[src/rtl/guffin_vend_ctrl.sv]
// Guffin vending controller: quarter/half-dollar credit, one-cycle dispense, handshaked change payout.
// Optional refund-on-cancel is built only when GUFFIN_CANCEL_EN is defined.
module guffin_vend_ctrl #(
  parameter int PRICE_Q  = 3,
  parameter int CREDIT_W = 3
) (
  input  logic                clk,
  input  logic                reset_n,
  input  logic                coin_q,
  input  logic                coin_h,
  input  logic                cancel,
  input  logic                chg_ack,
  output logic                guffin,
  output logic                chg_valid,
  output logic                chg_half,
  output logic                chg_quarter,
  output logic                coin_reject,
  output logic [CREDIT_W-1:0] credit,
  output logic                busy
);

  if (PRICE_Q < 1 || PRICE_Q > (1 << CREDIT_W) - 3) begin : g_bad_price
    $error("guffin_vend_ctrl: PRICE_Q out of range for CREDIT_W");
  end

  localparam logic [CREDIT_W-1:0] PRICE = CREDIT_W'(PRICE_Q);
  localparam logic [CREDIT_W-1:0] TWO   = CREDIT_W'(2);

  typedef enum logic [1:0] {COLLECT, VEND, CHANGE} state_t;

  state_t              state_q, state_d;
  logic [CREDIT_W-1:0] credit_q, credit_d;
  logic [CREDIT_W-1:0] coin_val;
  logic                any_coin;
  logic                reject_d;
  logic                take_cancel;
  logic                guffin_q, chg_valid_q, chg_half_q, chg_quarter_q, coin_reject_q, busy_q;

  assign coin_val = CREDIT_W'({coin_h, coin_q});
  assign any_coin = coin_q | coin_h;

`ifdef GUFFIN_CANCEL_EN
  assign take_cancel = cancel && (credit_q != '0);
`else
  logic unused_cancel;
  assign unused_cancel = cancel;
  assign take_cancel   = 1'b0;
`endif

  always_comb begin
    state_d  = state_q;
    credit_d = credit_q;
    reject_d = 1'b0;
    case (state_q)
      COLLECT: begin
        // A refund request beats a simultaneous coin, which is handed back.
        if (take_cancel) begin
          state_d  = CHANGE;
          reject_d = any_coin;
        end else if (any_coin) begin
          credit_d = credit_q + coin_val;
          if (credit_d >= PRICE) state_d = VEND;
        end
      end
      VEND: begin
        reject_d = any_coin;
        credit_d = credit_q - PRICE;
        state_d  = (credit_d != '0) ? CHANGE : COLLECT;
      end
      CHANGE: begin
        reject_d = any_coin;
        if (chg_ack) begin
          credit_d = credit_q - ((credit_q >= TWO) ? TWO : CREDIT_W'(1));
          if (credit_d == '0) state_d = COLLECT;
        end
      end
      default: state_d = COLLECT;
    endcase
  end

  // Outputs are registered from the next state so they line up with state_q/credit_q.
  always_ff @(posedge clk or negedge reset_n) begin
    if (!reset_n) begin
      state_q       <= COLLECT;
      credit_q      <= '0;
      guffin_q      <= 1'b0;
      chg_valid_q   <= 1'b0;
      chg_half_q    <= 1'b0;
      chg_quarter_q <= 1'b0;
      coin_reject_q <= 1'b0;
      busy_q        <= 1'b0;
    end else begin
      state_q       <= state_d;
      credit_q      <= credit_d;
      guffin_q      <= (state_d == VEND);
      chg_valid_q   <= (state_d == CHANGE);
      chg_half_q    <= (state_d == CHANGE) && (credit_d >= TWO);
      chg_quarter_q <= (state_d == CHANGE) && (credit_d < TWO);
      coin_reject_q <= reject_d;
      busy_q        <= (state_d != COLLECT);
    end
  end

  assign guffin      = guffin_q;
  assign chg_valid   = chg_valid_q;
  assign chg_half    = chg_half_q;
  assign chg_quarter = chg_quarter_q;
  assign coin_reject = coin_reject_q;
  assign credit      = credit_q;
  assign busy        = busy_q;

endmodule

[config.mk]
export PLATFORM = asap7
export DESIGN_NAME = guffin_vend_ctrl
export DESIGN_NICKNAME = d
export VERILOG_FILES = /design/src/rtl/guffin_vend_ctrl.sv
export SDC_FILE = /design/constraint.sdc
export NUM_CORES = 1
export LEC_CHECK = 0
export BUFFER_PORTS_ARGS = -buffer_cell BUFx2_ASAP7_75t_R
export CAP_MARGIN = 10
export CORE_MARGIN = 1.2
export CORE_UTILIZATION = 57
export CORNER = WC
export CTS_CLUSTER_DIAMETER = 25
export DETAILED_ROUTE_END_ITERATION = 12
export PLACE_DENSITY = 0.83
export SKIP_LAST_GASP = 1
export SLEW_MARGIN = 0
export SYNTH_ARGS = -nofsm -noshare
export SYNTH_HDL_FRONTEND = slang
export SYNTH_SLANG_ARGS = --single-unit
[constraint.sdc]
# times in ps, capacitances in fF
create_clock -name clk -period 927 [get_ports clk]
set_clock_uncertainty 20 [all_clocks]
set_input_delay 278.1 -clock clk [delete_from_list [all_inputs] [get_ports clk]]
set_output_delay 278.1 -clock clk [all_outputs]
set_load 5 [all_outputs]
==> results of run 1 <==
-- cell type report --
class,instances,area (sq um)
multi-input cells,41,4.74
inverters,11,0.598
tie cells,9,0.394
clock buffers,4,0.292
flip-flops and latches,9,3.41
repair buffers,13,0.948
well taps,28,0.816
fillers,84,3.91
-- kinds of logic after synthesis --
kind of cell	count (synthesis)	share of synthesized area [%]
buffers and inverters	15	12.6
AOI/OAI and AO/OA	15	17.6
DFF	9	36.4
adders and majority gates	1	2.18
xor gates and xnor gates	4	7.00
other	1	0.467
and+or+nand+nor	21	23.8
-- path summary, 6_finish.rpt --
path	endpoint	start	cells after the start	slack, ps
max in group asynchronous	state_q[0]	reset_n	1	668
worst min-delay path	chg_valid	credit[2]	1	113
min in group asynchronous	coin_reject	reset_n	1	198
worst max-delay path	credit[1]	credit[1]	2	338
worst max register to register	chg_quarter	credit[0]	8	425
worst min register to register	chg_valid	credit[2]	1	113
-- power breakdown --
group          total [mW]  leakage [nW]  internal, mW  switching (mW)
Sequential         0.0218          20.3        0.0149         0.00686
Clock             0.00650          3.77       0.00339         0.00311
Combinational      0.0517          76.3        0.0256          0.0260
Total              0.0799           100        0.0438          0.0360
-- cell usage in the layout, fill, tap and decap left out, drive strengths merged, types with 2 or more instances in the layout --
cell | netlist | routed
AND2 | 6 | 6
BUF | 4 | 17
OA211 | 2 | 2
XNOR2 | 3 | 3
NAND3 | 2 | 2
AO21 | 6 | 6
OA21 | 3 | 3
TIEHI | 1 | 9
OR2 | 2 | 2
NAND2 | 2 | 2
DFFASRHQN | 9 | 9
INV | 11 | 11
NOR2 | 5 | 5
-- metrics by stage --
stage          instance area (sq um)  setup WS [ps]  power, mW  utilization [%]
2_1_floorplan                   9.72            327     0.0695                -
3_3_place_gp                    10.9            299     0.0725             72.2
3_5_place_dp                    10.9            293     0.0732             72.2
4_1_cts                         11.2            339     0.0798             74.1
5_1_grt                         11.2            327     0.0829             74.1
6_report                        11.2            338     0.0799             74.1
-- state kept, by name (all words and copies together), names as in the netlist --
signal       count
coin_reject      1
chg_valid        1
state_q          1
chg_quarter      1
credit           3
busy             1
chg_half         1
-- Yosys cell counts --
master / n / area [sq um]
OAI21x1: 1 / 0.117
AND3x1: 1 / 0.0875
OR3x1: 1 / 0.0875
INVx4: 1 / 0.0875
NOR2x1: 5 / 0.437
TIEHIx1: 1 / 0.0437
OR2x6: 1 / 0.175
DFFASRHQNx1: 9 / 3.41
INVx2: 5 / 0.292
OR2x2: 1 / 0.0875
OA22x2: 1 / 0.146
OA211x2: 2 / 0.233
AO21x1: 6 / 0.525
XNOR2x2: 3 / 0.481
XOR2x1: 1 / 0.175
FAx1: 1 / 0.204
AND4x1: 1 / 0.102
AOI221x1: 1 / 0.204
INVx1: 5 / 0.219
NAND3x1: 2 / 0.321
AND2x4: 2 / 0.292
NAND2x1: 2 / 0.175
OA21x2: 3 / 0.306
AND5x1: 1 / 0.117
AND2x2: 4 / 0.350
BUFx6f: 4 / 0.583
AOI21x1: 1 / 0.117
-- per-layer routing --
| metal | global-route usage, % | vias to the layer above | part of all wire, % |
|---|---|---|---|
| M7 | 0 | - | 0 |
| M2 | 10.6 | 360 | 34 |
| M1 | - | 240 | - |
| M4 | 2.22 | 10 | 8.7 |
| M5 | 2.59 | 0 | 5.2 |
| M6 | 0 | 0 | 0 |
| M3 | 10.7 | 42 | 51 |
-- critical path, delay by kind of cell, from the launching register on --
family,cells,cell delay [ps]
buffers and inverters,2,90
DFF,1,142
==> impl_metrics.toml, run 1 <==
[outcome]
run_status = "finished, final reports clean"

[routing]
drt_drc_violations_left = 0
drt_pre_antenna_iters = 2
final_antenna_net_count = 0
m4_routed_wl_microns = 15
detail_route.iter0.violations = 24
wirelength_m2_microns = 58
drt_wl_total_microns = 172
routed-via-count = 652
wl_per_cell_microns = 1.50
vias_per_std_cell = 5.67
dr_wl_m3_microns = 88

[setup_path]
worstPathCellList = "INVx4, BUFx2"
critical_path_required_ps = 629
type_of_the_worst_setup_path = "reg -> out"
setup.worst_path.end_class = "output pin"
worst_path_largest_cell_delay_ps = 142
critical_path.max_fanout = 7
timing.critical_path.slowest_stage_cell = "DFFASRHQNx1"
cp.arrival_ps = 291
critical_path.startpoint_type = "flop"

[placed_design]
place_hpwl_microns = 130
dp.cells = 111
place.gp.congestion = 0.492
port_buffers = 13

[floorplanning]
io_pins = 15
floorplan.core_area_sq_um = 15.1
die_w_microns = 6.46
initial_utilization_pct = 62.1
floorplan.die.height_microns = 6.46
placement_rows = 14
die-area_sq_um = 41.7

[min_path]
timing.hold.worst.class = "reg -> reg"

[global_route]
grt_start_max_net_pins = 10
vias_in_the_first_global_route = 608
globalRouteOverflowTotal = 0
track_usage_pct = 5.33
grt_first_pass_wirelength_microns = 273

[clocking]
hold_buffers = 0
tritoncts.num_buffers = 3
cts_repair_resize_count = 0
clock_latency_ps = 57
clockRootBuffer = "BUFx2"
cts-root-to-sink-buffers = 2
postCtsSetupBuffers = 0
clock_tree.htree_level_count = 1
clock-sinks = 9
cts.reportedPaths.clkPinSlew_ps = 28
cts_tree = "done"

[synth]
ys_ff_latch = 9
synth_seq_area_share_pct = 36.4
post_synth_num_cell_types = 27
synth.cell_area_sq_um = 9.38
synth_warnings = 1
number_of_instances_in_the_synthesized_netlist = 66
syn_avg_cell_area_sq_um = 0.142

[finish]
area_growth_pct = 19.4
fraction_of_final_layout_cells_with_drive_strength_greater_than_1_pct = 46.0
layoutNonFillerInstCount = 115
antennaDiodeCount = 0
finish.net_count = 95

[sta]
period_share_pct = 63.6
layout_min_cycle_time_ps = 589
slew-limit-headroom_pct = 58.5
drv_slew = 0
hold_viol = 0
final-setup-viol-count = 0
max_slew.worst_pin.slew_ps = 133
whs_ps = 113
rsz0062_at_grt = "no"
setup_total_negative_slack_ps = 0
maximum_clock_rate_mhz = 1700

[power_and_ir_drop]
cell_leakage_power_nw = 100
max-vdd-ir-drop_uv = 1700
power.density_nw_per_um2 = 7140

[flow_run]
number_of_maximum_capacitance_violations = 0
Power figures use the tool's default switching activity.
==> run 2, diff against run 1 <==
ABC_AREA = 1   (was not set)
CORE_UTILIZATION = 55   (was 57)
PLACE_DENSITY = 0.8   (was 0.83)
clock period = 560 ps   (was 927 ps; I/O delays follow)
==> run 2 against run 1 <==
Compared with the run above:
- die area is 15% higher
- clock power is 140% higher
- combinational power up 110%
- area after synthesis increased by 19%
- critical path type unchanged
- critical endpoint is now credit[0]
==> impl_metrics.toml, run 2 <==
[floorplanning]
io_pins = 15
die_w_microns = 6.91
placement_rows = 16
initial_utilization_pct = 58.5
die-area_sq_um = 47.8
floorplan.core_area_sq_um = 19.1
floorplan.die.height_microns = 6.91

[setup_path]
critical_path.max_fanout = 8
type_of_the_worst_setup_path = "reg -> out"
setup.worst_path.end_class = "output pin"
critical_path.startpoint_type = "flop"
critical_path_required_ps = 372
worst_setup_path_startpoint = "credit[0]"
worstReg2RegStart = "credit[1]"
cp.arrival_ps = 294

[clocking]
clock_tree.htree_level_count = 1
clockRootBuffer = "BUFx2"
tritoncts.num_buffers = 3
hold_buffers = 0
cts_tree = "done"
cts_repair_resize_count = 0
cts.reportedPaths.clkPinSlew_ps = 30
postCtsSetupBuffers = 0
clock-sinks = 9
cts-root-to-sink-buffers = 2
clock_latency_ps = 59

[finish]
fillerInstances = 122
most_used_cells_in_the_layout_excluding_fill_and_tap_cells = "BUFx2 (18), INVx1 (11), DFFASRHQNx1 (9), TIEHIx1 (9)"
layoutNonFillerInstCount = 134
area_growth_pct = 19.0
largest_register_ffs = 3
finish.net_count = 110
fraction_of_final_layout_cells_with_drive_strength_greater_than_1_pct = 42.2
final_util_pct = 69.7
antennaDiodeCount = 0
most_common_cell_after_layout_fill_and_taps_aside = "BUFx2"

[flow_run]
number_of_maximum_capacitance_violations = 0

[routing]
wl_per_cell_microns = 1.19
final_antenna_net_count = 0
drt_drc_violations_left = 0
drt_pre_antenna_iters = 2
vias_per_std_cell = 4.93
drt_wl_total_microns = 159
detail_route.iter0.violations = 32
routed-via-count = 660

[global_route]
grt_first_pass_wirelength_microns = 290
track_usage_pct = 4.83
grt_start_max_net_pins = 10
globalRouteOverflowTotal = 0
vias_in_the_first_global_route = 684

[synth]
synth-simple-area-share_pct = 32.3
synth.top_cell.area_share_pct = 30.5
async_flop_share_pct = 100
syn_avg_cell_area_sq_um = 0.142
synth_warnings = 1
synth-compound-area-share_pct = 13.8
synthXorXnorAreaFrac_pct = 7.16
number_of_instances_in_the_synthesized_netlist = 79
ys_ff_latch = 9
synth.cell_area_sq_um = 11.2
netlist.top_cell.by_area = "DFFASRHQNx1"
synth.top_cells.by_count = "INVx1 (11), DFFASRHQNx1 (9), AOI21x1 (6), NAND2x1 (6), NOR2x1 (5)"
post_synth_num_cell_types = 26
synth.top_cells.by_area = "DFFASRHQNx1 (30%), AOI21x1 (6.3%), NAND3x2 (5.2%)"
post_synth_fa_ha_maj_area_fraction_pct = 1.82
synth_seq_area_share_pct = 30.5
main_combinational_cell_family_by_area_after_synthesis = "simple AND/OR/NAND/NOR gates"
synth.most_common_cell = "INVx1"
synthFlopType = "DFFASRHQNx1"

[power_and_ir_drop]
pwr-share-seq_pct = 21.0
cell_leakage_power_nw = 118
total_switching_power_mw = 0.0789
p_total_mw = 0.157
cell_internal_pwr_mw = 0.0776
p_clk_share_pct = 10.0
max-vdd-ir-drop_uv = 3410
power_switching_share_pct = 50.4
p_comb_share_pct = 69.0
power.density_nw_per_um2 = 11700

[sta]
period_share_pct = 86.0
drv_slew = 0
maximum_clock_rate_mhz = 2080
rsz0062_at_grt = "no"
max_slew.worst_pin.slew_ps = 127
final-setup-viol-count = 0
slew-limit-headroom_pct = 60.3
timing.final.ws_setup_ps = 78.5
hold_viol = 0
layout_min_cycle_time_ps = 482
setup_total_negative_slack_ps = 0

[placed_design]
place_hpwl_microns = 141
dp.cells = 130
port_buffers = 13
place.gp.congestion = 0.448
dp_slack_ps = 55.8

[outcome]
run_status = "finished, final reports clean"

[min_path]
timing.hold.worst.class = "in -> async"
[run 2: per-layer routing]
layer / up-vias / wire length [microns] / global-route usage, %
M4: 11 / 12 / 2.40
M2: 348 / 48 / 8.60
M3: 32 / 90 / 10.6
M6: 0 / 0 / 0
M7: - / 0 / 0
M1: 269 / - / -
M5: 0 / 7 / 1.85
[run 2: final timing paths]
path,endpoint,slack (ps),depth (start not counted)
worst max-delay path,credit[0],78,3
worst min-delay path,chg_quarter,85,1
worst max register to register,chg_half,167,9
worst min register to register,credit[0],139,4
max in group asynchronous,state_q[0],414,1
min in group clk,credit[0],139,4
[run 2: area by class of cell]
cell class,count,area (sq um),area share (%)
Multi-Input combinational cell,48,6.17,46.3
Inverter,17,0.904,6.78
Tap cell,32,0.933,7.00
Clock buffer,4,0.423,3.17
Tie cell,9,0.394,2.95
Timing Repair Buffer,15,1.09,8.21
Sequential cell,9,3.41,25.6
[run 2: cell families after synthesis]
logic type,after synthesis
compound gates,14
buf+inv,21
other cells,1
flops,9
simple gates,28
xor+xnor,5
fa+ha+maj,1
[run 2: per-stage QoR]
stage / area, sq um / hold slack (ps)
after floorplan: 11.5 / 119
after global placement: 12.9 / 141
after detailed placement: 12.9 / 143
after CTS: 13.3 / 85.8
after global routing: 13.3 / 81.2
final: 13.3 / 84.8
[run 2: worst max-delay path, stage by stage (launching register included)]
cell and delay [ps]:
DFFASRHQNx1 100, BUFx2 60, INVx1 27, BUFx2 46
[run 2: power by group through the flow]
stage / sequential, mW / clock, mW / combinational [mW]
floorplan: 0.0287 / 0 / 0.106
global placement: 0.0333 / 0 / 0.108
detailed placement: 0.0334 / 0 / 0.109
CTS: 0.0331 / 0.0155 / 0.109
global route: 0.0337 / 0.0165 / 0.114
finish: 0.0329 / 0.0157 / 0.108
==> run 3, diff against run 2 <==
CORE_UTILIZATION = 57   (was 55)
CTS_BUF_LIST = BUFx8_ASAP7_75t_R   (was not set)
PLACE_DENSITY = 0.82   (was 0.8)
==> run 3 against run 2 <==
Compared with the run above:
- utilization up 6.1 points
- sequential cell count unchanged
- die area shrank 2.3%
- combinational power is essentially flat
- non-clock buffer count unchanged
- register-to-register slack worse by 2 ps
- setup slack improved by 2.2 ps
- hold slack better by 4.4 ps
- largest cell class unchanged
==> impl_metrics.toml, run 3 (synthesis gave the netlist of run 2 again) <==
[floorplanning]
die-area_sq_um = 46.7
initial_utilization_pct = 63.2
die_w_microns = 6.83
floorplan.die.height_microns = 6.83
floorplan.core_area_sq_um = 17.7
placement_rows = 15
io_pins = 15

[flow_run]
number_of_maximum_capacitance_violations = 0

[setup_path]
critical-path-top-cell-by-count = "BUFx2"
critical_path_required_ps = 372
timing.critical_path.slowest_stage_cell = "DFFASRHQNx1"
worstPathCellList = "BUFx2, INVx1, BUFx2"
worst_path_dominant_cell_family = "buffers and inverters"
critical_path.startpoint_type = "flop"
worst_path_largest_cell_delay_ps = 96
setup.worst_path.end_class = "output pin"
type_of_the_worst_setup_path = "reg -> out"
cp_num_buf_inv = 3
critical_path.max_fanout = 8
cp.arrival_ps = 291

[routing]
wl_per_cell_microns = 1.21
final_antenna_net_count = 0
vias_per_std_cell = 5.00
drt_wl_total_microns = 160
drt_pre_antenna_iters = 2
detail_route.iter0.violations = 12
routed-via-count = 660
drt_drc_violations_left = 0

[power_and_ir_drop]
p_clk_share_pct = 12.3
cell_leakage_power_nw = 121
pwr-share-seq_pct = 20.5
cell_internal_pwr_mw = 0.0821
p_total_mw = 0.161
p_comb_share_pct = 67.2
power_switching_share_pct = 49.1
max-vdd-ir-drop_uv = 3430
power.density_nw_per_um2 = 12000
total_switching_power_mw = 0.0791

[sta]
rsz0062_at_grt = "no"
layout_min_cycle_time_ps = 479
slew-limit-headroom_pct = 60.3
hold_viol = 0
period_share_pct = 85.6
maximum_clock_rate_mhz = 2090
final-setup-viol-count = 0
drv_slew = 0
setup_total_negative_slack_ps = 0
timing.final.ws_setup_ps = 80.7
max_slew.worst_pin.slew_ps = 127
whs_ps = 89.2

[clocking]
cts_repair_resize_count = 0
clock_tree.htree_level_count = 1
cts.reportedPaths.clkPinSlew_ps = 16
clock-sinks = 9
postCtsSetupBuffers = 0
cts-root-to-sink-buffers = 2
tritoncts.num_buffers = 3
clock_latency_ps = 59
hold_buffers = 0
clockRootBuffer = "BUFx8"
cts_tree = "done"

[finish]
largest_register_ffs = 3
layoutNonFillerInstCount = 132
final_util_pct = 75.7
area_growth_pct = 19.8
most_used_cells_in_the_layout_excluding_fill_and_tap_cells = "BUFx2 (15), INVx1 (12), DFFASRHQNx1 (9), TIEHIx1 (9)"
fillerInstances = 100
most_common_cell_after_layout_fill_and_taps_aside = "BUFx2"
stdcell_area_sq_um = 13.4
finish.net_count = 110
antennaDiodeCount = 0
fraction_of_final_layout_cells_with_drive_strength_greater_than_1_pct = 41.2

[global_route]
grt_first_pass_wirelength_microns = 280
vias_in_the_first_global_route = 683
globalRouteOverflowTotal = 0
grt_start_max_net_pins = 10
track_usage_pct = 5.06

[placed_design]
place_hpwl_microns = 137
place.gp.congestion = 0.451
port_buffers = 13
dp.cells = 128
placement.cell_area_sq_um = 12.8
dp_slack_ps = 54.2

[min_path]
timing.hold.worst.class = "in -> async"

[outcome]
run_status = "finished, final reports clean"
-- run 3: routing by layer --
| layer | vias up | GRT usage (%) | routed length [microns] |
|---|---|---|---|
| M1 | 269 | - | - |
| M2 | 354 | 9.18 | 54 |
| M3 | 27 | 10.8 | 85 |
| M4 | 10 | 2.38 | 10 |
| M5 | 0 | 2.35 | 9 |
| M6 | 0 | 0 | 0 |
| M7 | - | 0 | 0 |
-- run 3: power by group through the flow --
stage          clock network [mW]  registers (mW)  logic [mW]
6_report                   0.0198          0.0331       0.108
5_1_grt                    0.0204          0.0336       0.115
4_1_cts                    0.0198          0.0331       0.109
3_5_place_dp                    0          0.0334       0.109
3_3_place_gp                    0          0.0332       0.108
2_1_floorplan                   0          0.0287       0.106
-- run 3: cell type report --
| type | count | area [sq um] | area share, % |
|---|---|---|---|
| Multi-Input combinational cell | 48 | 6.17 | 46.0 |
| Sequential cell | 9 | 3.41 | 25.4 |
| Timing Repair Buffer | 15 | 1.09 | 8.15 |
| Inverter | 17 | 0.904 | 6.74 |
| Tap cell | 30 | 0.875 | 6.52 |
| Clock buffer | 3 | 0.525 | 3.91 |
| Tie cell | 9 | 0.394 | 2.93 |
| Clock inverter | 1 | 0.0437 | 0.326 |
-- run 3: final timing paths --
kind	slack [ps]	cells past startpoint	to	start
min in group clk	143	5	credit[1]	credit[1]
worst min register to register	143	5	credit[1]	credit[1]
worst max register to register	165	9	chg_half	credit[1]
worst max-delay path	81	3	credit[0]	credit[0]
worst min-delay path	89	1	chg_half	reset_n
max in group asynchronous	416	1	chg_valid	reset_n
